**src/rtl/mrisc_ctrl_pkg.sv**
```systemverilog
// Shared encodings for the Mini RISC multi-cycle control sequencer:
// opcodes, sequencer states and PC source selects.
package mrisc_ctrl_pkg;

  localparam logic [5:0] OP_RTYPE = 6'h00;
  localparam logic [5:0] OP_ADDI  = 6'h01;
  localparam logic [5:0] OP_LD    = 6'h02;
  localparam logic [5:0] OP_ST    = 6'h03;
  localparam logic [5:0] OP_BEQ   = 6'h04;
  localparam logic [5:0] OP_J     = 6'h05;
  localparam logic [5:0] OP_HALT  = 6'h3F;

  typedef enum logic [2:0] {
    ST_FETCH  = 3'd0,
    ST_DECODE = 3'd1,
    ST_EXEC   = 3'd2,
    ST_MEM    = 3'd3,
    ST_WB     = 3'd4,
    ST_HALTED = 3'd5
  } state_e;

  localparam logic [1:0] PC_SRC_SEQ    = 2'd0;
  localparam logic [1:0] PC_SRC_BRANCH = 2'd1;
  localparam logic [1:0] PC_SRC_JUMP   = 2'd2;

  function automatic logic is_legal_op(input logic [5:0] op);
    return (op == OP_RTYPE) || (op == OP_ADDI) || (op == OP_LD) || (op == OP_ST) ||
           (op == OP_BEQ) || (op == OP_J) || (op == OP_HALT);
  endfunction

endpackage

```
**src/rtl/multicycle_control_fsm.sv**
```systemverilog
// Multi-cycle FETCH/DECODE/EXEC/MEM/WB sequencer with retire counter.
// Optional macro MRISC_ILLEGAL_TRAP_EN: illegal opcodes halt with sticky trap.
module multicycle_control_fsm
  import mrisc_ctrl_pkg::*;
#(
  parameter int RETIRE_W = 32
) (
  input  logic                clk,
  input  logic                rst_n,
  input  logic [5:0]          opcode,
  input  logic                alu_zero,
  input  logic                mem_ready,
  output logic                pc_we,
  output logic                ir_we,
  output logic                rf_we,
  output logic                mem_req,
  output logic                mem_we,
  output logic                addr_sel,
  output logic                alu_src_imm,
  output logic                wb_sel,
  output logic                rd_sel,
  output logic [1:0]          pc_src,
  output logic                halted,
  output logic                trap,
  output logic [RETIRE_W-1:0] retired,
  output state_e              dbg_state
);

  // Memory handshake: mem_req with addr_sel/mem_we stays constant until a
  // cycle where mem_ready=1; that cycle completes the access and advances.
  state_e              r_state;
  state_e              w_next;
  logic                w_retire;
  logic [RETIRE_W-1:0] r_retired;
`ifdef MRISC_ILLEGAL_TRAP_EN
  logic                r_trap;
  logic                w_trap_set;
`endif

  always_comb begin
    w_next      = r_state;
    w_retire    = 1'b0;
    pc_we       = 1'b0;
    ir_we       = 1'b0;
    rf_we       = 1'b0;
    mem_req     = 1'b0;
    mem_we      = 1'b0;
    addr_sel    = 1'b0;
    alu_src_imm = 1'b0;
    wb_sel      = 1'b0;
    rd_sel      = 1'b0;
    pc_src      = PC_SRC_SEQ;
`ifdef MRISC_ILLEGAL_TRAP_EN
    w_trap_set  = 1'b0;
`endif
    // Gating on rst_n makes an asserted reset drop the request immediately.
    if (rst_n) begin
      case (r_state)
        ST_FETCH: begin
          mem_req = 1'b1;
          if (mem_ready) begin
            ir_we  = 1'b1;
            pc_we  = 1'b1;
            w_next = ST_DECODE;
          end
        end
        ST_DECODE: begin
          if (opcode == OP_HALT) begin
            w_next   = ST_HALTED;
            w_retire = 1'b1;
          end else if (opcode == OP_J) begin
            pc_we    = 1'b1;
            pc_src   = PC_SRC_JUMP;
            w_next   = ST_FETCH;
            w_retire = 1'b1;
          end else if (!is_legal_op(opcode)) begin
`ifdef MRISC_ILLEGAL_TRAP_EN
            w_next     = ST_HALTED;
            w_trap_set = 1'b1;
`else
            w_next   = ST_FETCH;
            w_retire = 1'b1;
`endif
          end else begin
            w_next = ST_EXEC;
          end
        end
        ST_EXEC: begin
          alu_src_imm = (opcode == OP_ADDI) || (opcode == OP_LD) || (opcode == OP_ST);
          if (opcode == OP_BEQ) begin
            if (alu_zero) begin
              pc_we  = 1'b1;
              pc_src = PC_SRC_BRANCH;
            end
            w_next   = ST_FETCH;
            w_retire = 1'b1;
          end else if ((opcode == OP_LD) || (opcode == OP_ST)) begin
            w_next = ST_MEM;
          end else begin
            w_next = ST_WB;
          end
        end
        ST_MEM: begin
          mem_req  = 1'b1;
          addr_sel = 1'b1;
          mem_we   = (opcode == OP_ST);
          if (mem_ready) begin
            if (opcode == OP_ST) begin
              w_next   = ST_FETCH;
              w_retire = 1'b1;
            end else begin
              w_next = ST_WB;
            end
          end
        end
        ST_WB: begin
          rf_we    = 1'b1;
          wb_sel   = (opcode == OP_LD);
          rd_sel   = (opcode == OP_RTYPE);
          w_next   = ST_FETCH;
          w_retire = 1'b1;
        end
        ST_HALTED: w_next = ST_HALTED;
        default:   w_next = ST_FETCH;
      endcase
    end
  end

  always_ff @(posedge clk or negedge rst_n) begin
    if (!rst_n) begin
      r_state   <= ST_FETCH;
      r_retired <= '0;
    end else begin
      r_state <= w_next;
      if (w_retire) r_retired <= r_retired + RETIRE_W'(1);
    end
  end

`ifdef MRISC_ILLEGAL_TRAP_EN
  always_ff @(posedge clk or negedge rst_n) begin
    if (!rst_n)          r_trap <= 1'b0;
    else if (w_trap_set) r_trap <= 1'b1;
  end
  assign trap = r_trap;
`else
  assign trap = 1'b0;
`endif

  assign halted    = (r_state == ST_HALTED);
  assign retired   = r_retired;
  assign dbg_state = r_state;

endmodule

```
**config.mk**
```make
export PLATFORM = ihp-sg13g2
export DESIGN_NAME = multicycle_control_fsm
export DESIGN_NICKNAME = d
export VERILOG_FILES = /design/src/rtl/mrisc_ctrl_pkg.sv /design/src/rtl/multicycle_control_fsm.sv
export SDC_FILE = /design/constraint.sdc
export NUM_CORES = 1
export LEC_CHECK = 0
export BUFFER_PORTS_ARGS = -buffer_cell sg13g2_buf_4
export CORE_MARGIN = 20
export CORE_UTILIZATION = 30
export CTS_CLUSTER_DIAMETER = 40
export CTS_CLUSTER_SIZE = 8
export DETAILED_ROUTE_END_ITERATION = 12
export GPL_TIMING_DRIVEN = 0
export PLACE_DENSITY = 0.57
export SYNTH_ARGS = -nofsm -noshare
export SYNTH_HDL_FRONTEND = slang
export SYNTH_SLANG_ARGS = --single-unit
```
**constraint.sdc**
```tcl
create_clock -name clk -period 2.9 [get_ports clk]
set_clock_uncertainty 0.1 [all_clocks]
set_input_delay 0.435 -clock clk [delete_from_list [all_inputs] [get_ports clk]]
set_output_delay 0.435 -clock clk [all_outputs]
set_load 0.05 [all_outputs]
```
==> impl_metrics.tcl, run 1 <==
set metrics [dict create \
    n_antenna_cell 0 \
    required_ns 2.37 \
    wl_per_cell_um 26.12 \
    max_slew_margin_pct 87.43 \
    dr.pass1.iters 4 \
    nWellTaps 0 \
    drive_gt1_share_pct 25.78 \
    yosysSeqAreaShare_pct 45.13 \
    ys_ff_latch 35 \
    postCtsSetupBuffers 0 \
    postSynthNetCount 245 \
    rsz0062_at_grt "no" \
    layout_min_cycle_time_ns 2.115 \
    core_mm2 0.01231 \
    ys_warn_count 1 \
    cts.path.max_buffers 2 \
    p_int_mw 1.201 \
    crit_path_max_incr_delay_ns 0.19 \
    grt_pass1_wl_um 13360 \
    post-route-util_pct 39.74 \
    cts_made_buffers 9 \
    critPathCaptureType "output pin" \
    tightest_slew_ns 0.3151 \
    place.gp.congestion 0.5501 \
    holdWs_ns 0.1776 \
    initial_core_util_pct 30.86 \
    overflow 0 \
    die_y_um 152.5 \
    netlist_instances 235 \
    fin_crit_sh_pct 72.94 \
    status "finished clean" \
    ys.flop_type "dfrbpq_1" \
    p_clk_share_pct 12.6 \
    drv_fanout 0 \
    crit_type "in -> out" \
    num_rows 29 \
    synth_top_cell_area_share_pct 45.13 \
    grt.total_usage_pct 5.096 \
    ir_drop_uv 6850 \
    power_frac_comb_pct 39.3 \
    cts_max_level 3 \
    synth_cell_types 31 \
    grt_pass1_vias 2068 \
    synth.most_common_cell "dfrbpq_1" \
    timing.fmax_mhz 472.8 \
    cp_slowest_cell "nor3_1" \
    via_per_inst 5.975 \
    synth_area_mm2 0.003799 \
    power_leakage_nw 487.7 \
    dieArea_mm2 0.02327 \
    hpwlAfterDp_um 6692 \
    cts_tree "built" \
    hold_class "reg -> reg" \
    worstPathArrival_ns 1.58 \
    crit_chain "buf_4 -> buf_1 -> nand2b_1 -> nor3_1 -> nand2_1 -> nor3_1 -> or3_1 -> buf_4" \
    ios 58 \
    root_buffer "buf_4" \
    cp.buffers_inverters 3 \
    p_per_area_mw_per_mm2 381.1 \
    port_buffers 56 \
    cts_hold_buf 0 \
    p_sw_share_pct 35.54 \
    power_switching_mw 0.6628 \
    synthTopCellsByArea "dfrbpq_1 45%, xor2_1 11%, a21oi_1 7.2%, nand3_1 5.0%, nand4_1 4.0%" \
    cts-resized-gates 0 \
    setup.worst_path.start_class "input port" \
    clkLatencyLatePin_ns 0.23 \
    grt_antenna_before_repair 0 \
    crit_family "simple AND/OR/NAND/NOR gates" \
    nNetsFinal 329 \
    slew_violations 0 \
    setup_viol_count_final 0 \
    max-cap-violations 0 \
    n_fill_cell 796 \
    grt_max_degree 9 \
    routed-via-count 1924 \
    postRouteAntennaNets 0 \
    cp_max_fo 8 \
    finalHoldViolCount 0 \
    pre_cts_ws_ns 0.7713 \
    drtIter0Drc 107 \
    avgSynthCellArea_um2 16.17 \
    fin_tns_setup_ns 0 \
    synth_top_cell_by_area "dfrbpq_1" \
    worst_slack_ns 0.7848 \
    die_w_um 152.5 \
    synthTopCellsByCount "35 x dfrbpq_1, 30 x a21oi_1, 30 x xor2_1, 21 x nand3_1, 14 x nand4_1" \
    seqPwrFrac_pct 48.1 \
    clock_sinks 35 \
    path_clk_slew_ns 0.04 \
    drc_errors 0 \
    routed_wl_um 8411 \
    area_delta_synth_final_pct 28.80 \
]
-- cells by family (layout without fill, tap and decap cells) --
kind of cell | count (synthesis) | after routing | synth area share (%)
simple gates | 102 | 102 | 26.36
compound gates | 41 | 41 | 10.50
flops | 35 | 35 | 45.13
xor+xnor | 31 | 31 | 11.84
buf+inv | 25 | 112 | 5.970
other cells | 1 | 1 | 0.1910
-- per-layer routing --
metal,vias to the layer above,global-route usage [%],wire (um)
Metal1,1022,-,-
Metal2,883,11.29,3956
Metal3,17,9.287,4358
Metal4,2,0,87
Metal5,-,0,8
-- worst paths after layout --
kind,cells past startpoint,slack (ns),startpoint,to
worst max-delay path,8,0.78,rst_n,pc_we
worst min-delay path,1,0.18,retired[31],retired[31]
worst max register to register,10,1.16,dbg_state[0],retired[23]
worst min register to register,1,0.18,retired[31],retired[31]
max in group asynchronous,3,1.89,rst_n,retired[17]
min in group asynchronous,1,0.29,rst_n,retired[4]
-- cell usage in the layout, fill, tap and decap left out --
cell      netlist  routed
a21oi_1        30      30
a21oi_2         3       3
a221oi_1        1       1
a22oi_1         3       3
and2_1          8       8
and3_1          4       4
and4_1          2       2
buf_1           5      22
buf_2           5       5
buf_4           3      68
buf_8           2       2
dfrbpq_1       35      35
inv_1          10      15
nand2_1        13      13
nand2b_1        4       4
nand3_1        21      21
nand3b_1        1       1
nand4_1        14      14
nor2_1          9       9
nor2_2          1       1
nor2b_1         5       5
nor3_1          9       9
nor3_2          2       2
nor4_1          4       4
nor4_2          2       2
o21ai_1         4       4
or3_1           2       2
or4_1           1       1
tielo           1       1
xnor2_1         1       1
xor2_1         30      30
-- worst register-to-register path, stage by stage (launching register included) --
cell      delay (ns)
dfrbpq_1        0.21
buf_8           0.08
buf_1           0.16
inv_1           0.12
nor3_1          0.20
a22oi_1         0.11
buf_1           0.14
buf_2           0.11
buf_1           0.16
a21oi_1         0.13
xor2_1          0.11
-- power groups by stage --
stage | clock network [mW] | registers (mW) | logic (mW)
floorplan | 0 | 1.09 | 0.273
global placement | 0 | 0.905 | 0.719
detailed placement | 0 | 0.906 | 0.741
CTS | 0.243 | 0.900 | 0.744
global route | 0.261 | 0.917 | 0.788
finish | 0.234 | 0.897 | 0.733
-- per-stage QoR --
step	instances	power [mW]	area (um2)
2_1_floorplan	235	1.363	3799
3_3_place_gp	291	1.624	4612
3_5_place_dp	308	1.647	4736
4_1_cts	322	1.887	4893
5_1_grt	322	1.965	4893
6_report	322	1.865	4893
-- registers in the layout, summed over array words and instances (netlist names) --
name and cells:
dbg_state 3, retired 32
-- cell type report --
class                      count  area (um2)  share of cell area, %
multi-input combinational    174        1851                  37.82
sequential                    35        1715                  35.04
timing repair buffer          73       936.2                  19.13
inverter                      10       54.43                  1.112
buffer                        15       172.4                  3.522
clock inverter                 5       27.22                 0.5562
clock buffer                   9       130.6                  2.670
tie                            1       7.258                 0.1483
Power figures use the tool's default switching activity.
==> run 2, diff against run 1 <==
--- a/config.mk
+++ b/config.mk
@@ -12,7 +12,7 @@
 export CTS_CLUSTER_SIZE = 8
 export DETAILED_ROUTE_END_ITERATION = 12
 export GPL_TIMING_DRIVEN = 0
-export PLACE_DENSITY = 0.57
+export PLACE_DENSITY = 0.59
 export SYNTH_ARGS = -nofsm -noshare
 export SYNTH_HDL_FRONTEND = slang
 export SYNTH_SLANG_ARGS = --single-unit
==> constraint.sdc (replaced) <==
create_clock -name clk -period 1.9 [get_ports clk]
set_clock_uncertainty 0.1 [all_clocks]
set_input_delay 0.285 -clock clk [delete_from_list [all_inputs] [get_ports clk]]
set_output_delay 0.285 -clock clk [all_outputs]
set_load 0.05 [all_outputs]
==> impl_metrics.tcl, run 2 (synthesis gave the netlist of run 1 again) <==
set metrics [dict create \
    crit_type "in -> out" \
    dr.pass1.iters 4 \
    layout_min_cycle_time_ns 1.802 \
    slew_violations 0 \
    path_clk_slew_ns 0.04 \
    ir_drop_uv 4858 \
    place.gp.congestion 0.4953 \
    worst_hold_startpoint "retired[31]" \
    grt_pass1_vias 2018 \
    clock_sinks 35 \
    regArea_mm2 0.001715 \
    nWellTaps 0 \
    cp_slowest_cell "buf_2" \
    ios 58 \
    cts_max_level 3 \
    cp_max_fo 8 \
    pre_cts_ws_ns -0.3230 \
    final_common_cell "buf_4" \
    worstPathArrival_ns 1.42 \
    overflow 0 \
    grt_pass1_wl_um 13020 \
    r2r_start "dbg_state[0]" \
    n_fill_cell 777 \
    p_per_area_mw_per_mm2 578.6 \
    die_y_um 152.5 \
    timing.fmax_mhz 554.9 \
    routed-via-count 1882 \
    area_delta_synth_final_pct 29.75 \
    hold_class "reg -> reg" \
    initial_core_util_pct 30.86 \
    fin_crit_sh_pct 94.85 \
    nNetsFinal 329 \
    multiInputGateArea_mm2 0.001883 \
    routed_wl_um 8193 \
    hpwlAfterDp_um 6563 \
    setup.worst_path.start_class "input port" \
    finalHoldViolCount 0 \
    dieArea_mm2 0.02327 \
    cp.buffers_inverters 4 \
    core_mm2 0.01231 \
    cts_made_buffers 9 \
    r2r_end "retired[19]" \
    setup_viol_count_final 0 \
    grt_max_degree 9 \
    n_antenna_cell 0 \
    cts.path.max_buffers 2 \
    largest_reg_flops 32 \
    die_w_um 152.5 \
    grt_antenna_before_repair 0 \
    path_depth 9 \
    post-route-util_pct 40.04 \
    endpoint "pc_we" \
    crit_family "simple AND/OR/NAND/NOR gates" \
    max_slew_margin_pct 87.62 \
    drc_errors 0 \
    drv_fanout 0 \
    layout_common_cells "68 x buf_4, 35 x dfrbpq_1, 30 x a21oi_1, 30 x xor2_1, 21 x nand3_1" \
    drive_gt1_share_pct 27.64 \
    root_buffer "buf_4" \
    wl_per_cell_um 25.44 \
    clkLatencyLatePin_ns 0.23 \
    cp-startpoint "rst_n" \
    port_buffers 56 \
    postCtsSetupBuffers 0 \
    crit_path_max_incr_delay_ns 0.17 \
    critPathCaptureType "output pin" \
    required_ns 1.51 \
    power_leakage_nw 489.8 \
    r2r_cells 10 \
    max-cap-violations 0 \
    status "finished clean" \
    rsz0062_at_grt "no" \
    rrSetupSlack_ns 0.24 \
    tightest_slew_ns 0.3103 \
    num_rows 29 \
    crit_chain "buf_4 -> buf_2 -> buf_2 -> nand2b_1 -> nor3_2 -> nand2_1 -> nor3_2 -> or3_1 -> buf_4" \
    worst_slack_ns 0.09780 \
    grt.total_usage_pct 4.956 \
    via_per_inst 5.845 \
    postRouteAntennaNets 0 \
    cts_tree "built" \
    drtIter0Drc 124 \
]
[run 2: cell count changes in the layout (fill, tap and decap cells not counted)]
cell | before | now
buf_2 | 5 | 7
buf_1 | 22 | 20
nor4_2 | 2 | 3
nor3_1 | 9 | 6
nor4_1 | 4 | 3
nor3_2 | 2 | 5
[run 2: worst register-to-register path: cells and delay by family (launching register included)]
| kind | cells | stage delay, ns |
|---|---|---|
| buffers and inverters | 6 | 0.75 |
| AOI/OAI and AO/OA | 2 | 0.21 |
| DFF | 1 | 0.20 |
| and+or+nand+nor | 1 | 0.15 |
| xor gates and xnor gates | 1 | 0.12 |
[run 2: worst min-delay path by stage]
stage / end / cells after the start
6_report: retired[31] / 1
3_3_place_gp: retired[31] / 1
3_5_place_dp: retired[31] / 1
5_1_grt: retired[31] / 1
4_1_cts: retired[31] / 1
2_1_floorplan: dbg_state[0] / 0
[run 2: through the flow]
stage	std cells	TNS (ns)	instance area (um2)	hold WS [ns]	total power [mW]
final	322	0	4930	0.1773	2.852
after global routing	322	0	4930	0.2020	2.999
after CTS	322	0	4922	0.1823	2.884
after detailed placement	308	-8.184	4761	0.1724	2.516
after global placement	291	0	4638	0.1691	2.482
after floorplan	235	0	3825	0.2820	2.084
[run 2: cell type report]
class                           count  area share [%]
Buffer                             15           3.497
Sequential cell                    35           34.78
Multi-Input combinational cell    174           38.20
Tie cell                            1          0.1472
Clock buffer                        9           2.650
Timing Repair Buffer               73           19.07
Inverter                           10           1.104
Clock inverter                      5          0.5521
[run 2: power by group]
group / switching, mW / internal (mW)
Combinational: 0.688 / 0.434
Sequential: 0.151 / 1.22
Clock: 0.177 / 0.181
Total: 1.02 / 1.84
[run 2: timing repair]
item / 4_1_cts / 5_1_grt
hold buffers: 0 / 0
cloned: 0 / 0
gates resized for setup: 2 / 1
endpoints found under the setup margin: 25 / 14
[run 2: layer usage]
layer | up-vias | GRT usage, % | share of wire, % | routed length, um
Metal1 | 1021 | - | - | -
Metal2 | 834 | 12.29 | 54 | 4426
Metal3 | 27 | 8.039 | 45 | 3667
Metal4 | 0 | 0 | 1.2 | 99
Metal5 | - | 0 | 0 | 0
==> run 3, diff against run 2 <==
--- a/config.mk
+++ b/config.mk
@@ -6,6 +6,7 @@
 export NUM_CORES = 1
 export LEC_CHECK = 0
 export BUFFER_PORTS_ARGS = -buffer_cell sg13g2_buf_4
+export CORE_ASPECT_RATIO = 1.2
 export CORE_MARGIN = 20
 export CORE_UTILIZATION = 30
 export CTS_CLUSTER_DIAMETER = 40
==> impl_metrics.tcl, run 3 (synthesis gave the netlist of run 1 again) <==
set metrics [dict create \
    status "finished clean" \
    dp.cells 308 \
    ios 58 \
    cts_tree "built" \
    core_mm2 0.01198 \
    fin_area_mm2 0.004959 \
    path_clk_slew_ns 0.04 \
    root_buffer "buf_4" \
    postRouteAntennaNets 0 \
    wl_metal3_um 3494 \
    tightest_slew_ns 0.3170 \
    wl_metal2_um 4713 \
    grt_antenna_before_repair 0 \
    routed_wl_um 8278 \
    power_leakage_nw 461.6 \
    cp.buffers_inverters 4 \
    grt_max_degree 9 \
    dieArea_mm2 0.02330 \
    nNetsFinal 331 \
    overflow 0 \
    setup.worst_path.start_class "flip-flop" \
    r2r_cells 10 \
    hold_class "in -> async" \
    worst_slack_ns 0.1315 \
    num_rows 31 \
    pre_cts_ws_ns -0.4853 \
    total_power_mw 2.849 \
    via_per_inst 5.892 \
    area_delta_synth_final_pct 30.52 \
    setup_viol_count_final 0 \
    r2r_end "retired[19]" \
    timing.fmax_mhz 565.4 \
    crit_path_max_incr_delay_ns 0.21 \
    cp_max_fo 8 \
    p_per_area_mw_per_mm2 574.6 \
    slew_violations 0 \
    crit_chain "buf_8 -> buf_1 -> inv_1 -> nor3_2 -> nand2_1 -> nor3_2 -> or3_1 -> buf_4" \
    ir_drop_uv 4702 \
    rsz0062_at_grt "no" \
    largest_reg_flops 32 \
    rrSetupSlack_ns 0.23 \
    cts_max_level 3 \
    critPathCaptureType "output pin" \
    max_slew_margin_pct 87.36 \
    cp_slowest_cell "dfrbpq_1" \
    drive_gt1_share_pct 27.47 \
    wl_metal4_um 70 \
    final_common_cell "buf_4" \
    initial_core_util_pct 31.71 \
    wl_per_cell_um 25.55 \
    drc_errors 0 \
    required_ns 1.51 \
    grt.total_usage_pct 5.035 \
    cts.path.max_buffers 2 \
    die_w_um 142.7 \
    post-route-util_pct 41.39 \
    dr.pass1.iters 4 \
    n_antenna_cell 0 \
    nWellTaps 0 \
    place.gp.congestion 0.5044 \
    crit_type "reg -> out" \
    die_y_um 163.3 \
    drv_fanout 0 \
    clock_sinks 35 \
    crit_family "buffers and inverters" \
    r2r_start "dbg_state[0]" \
    grt_pass1_wl_um 12950 \
    drtIter0Drc 118 \
    hpwlAfterDp_um 6538 \
    routed-via-count 1909 \
    grt_pass1_vias 1962 \
    fin_crit_sh_pct 93.08 \
    cts_made_buffers 9 \
    worstPathArrival_ns 1.38 \
    path_common_cell "nor3_2" \
    stdcell_count 324 \
    max-cap-violations 0 \
    layout_common_cells "68 x buf_4, 35 x dfrbpq_1, 30 x a21oi_1, 30 x xor2_1, 22 x buf_1" \
    port_buffers 56 \
    finalHoldViolCount 0 \
    n_fill_cell 780 \
    layout_min_cycle_time_ns 1.769 \
    postPlaceCellArea_mm2 0.004761 \
    clkLatencyLatePin_ns 0.23 \
]
-- run 3: cell types whose count changed in the layout (fill, tap and decap cells not counted) --
cell   delta
buf_1     +2
buf_2     -1
buf_8     +1
-- run 3: cell type report --
class / count / area [um2] / share of cell area, %
inverters: 10 / 54.43 / 1.098
plain buffers: 15 / 172.4 / 3.476
tie cells: 1 / 7.258 / 0.1464
clock buffers: 9 / 130.6 / 2.634
clock inverters: 5 / 27.22 / 0.5488
flip-flops and latches: 35 / 1715 / 34.58
multi-input cells: 174 / 1883 / 37.98
repair buffers: 75 / 968.9 / 19.54
-- run 3: stage by stage --
step                      hold slack, ns  setup TNS [ns]
final                             0.1594               0
after global routing              0.1407               0
after CTS                         0.1830               0
after detailed placement          0.1732          -14.60
after global placement            0.1698               0
after floorplan                   0.2820               0
-- run 3: report_power, final --
part / total (mW) / switching [mW] / internal [mW]
Sequential: 1.37 / 0.151 / 1.22
Clock: 0.352 / 0.171 / 0.181
Combinational: 1.12 / 0.688 / 0.436
Total: 2.85 / 1.01 / 1.84
-- run 3: how the worst max path moves through the flow --
stage            startpoint           to  slack (ns)  cells after the start
5_1_grt        dbg_state[0]        pc_we       0.009                      8
3_3_place_gp          rst_n  retired[21]        0.07                      8
3_5_place_dp          rst_n  retired[19]       -0.49                     12
4_1_cts               rst_n        pc_we        0.02                     10
2_1_floorplan  dbg_state[0]        pc_we        0.14                      6
6_report       dbg_state[0]        pc_we        0.13                      8
-- run 3: repair_timing --
item                       4_1_cts  5_1_grt
hold buffers                     0        0
gates cloned                     0        0
setup endpoints to repair       40       29
setup buffers                    3        0
hold endpoints to repair         0        0
resized for setup                4        1
-- run 3: metal layers --
metal   part of all wire, %  GRT usage, %  vias up
Metal3                   42         7.677       23
Metal5                    0             0        -
Metal1                    -             -     1030
Metal4                 0.85             0        0
Metal2                   57         13.06      856
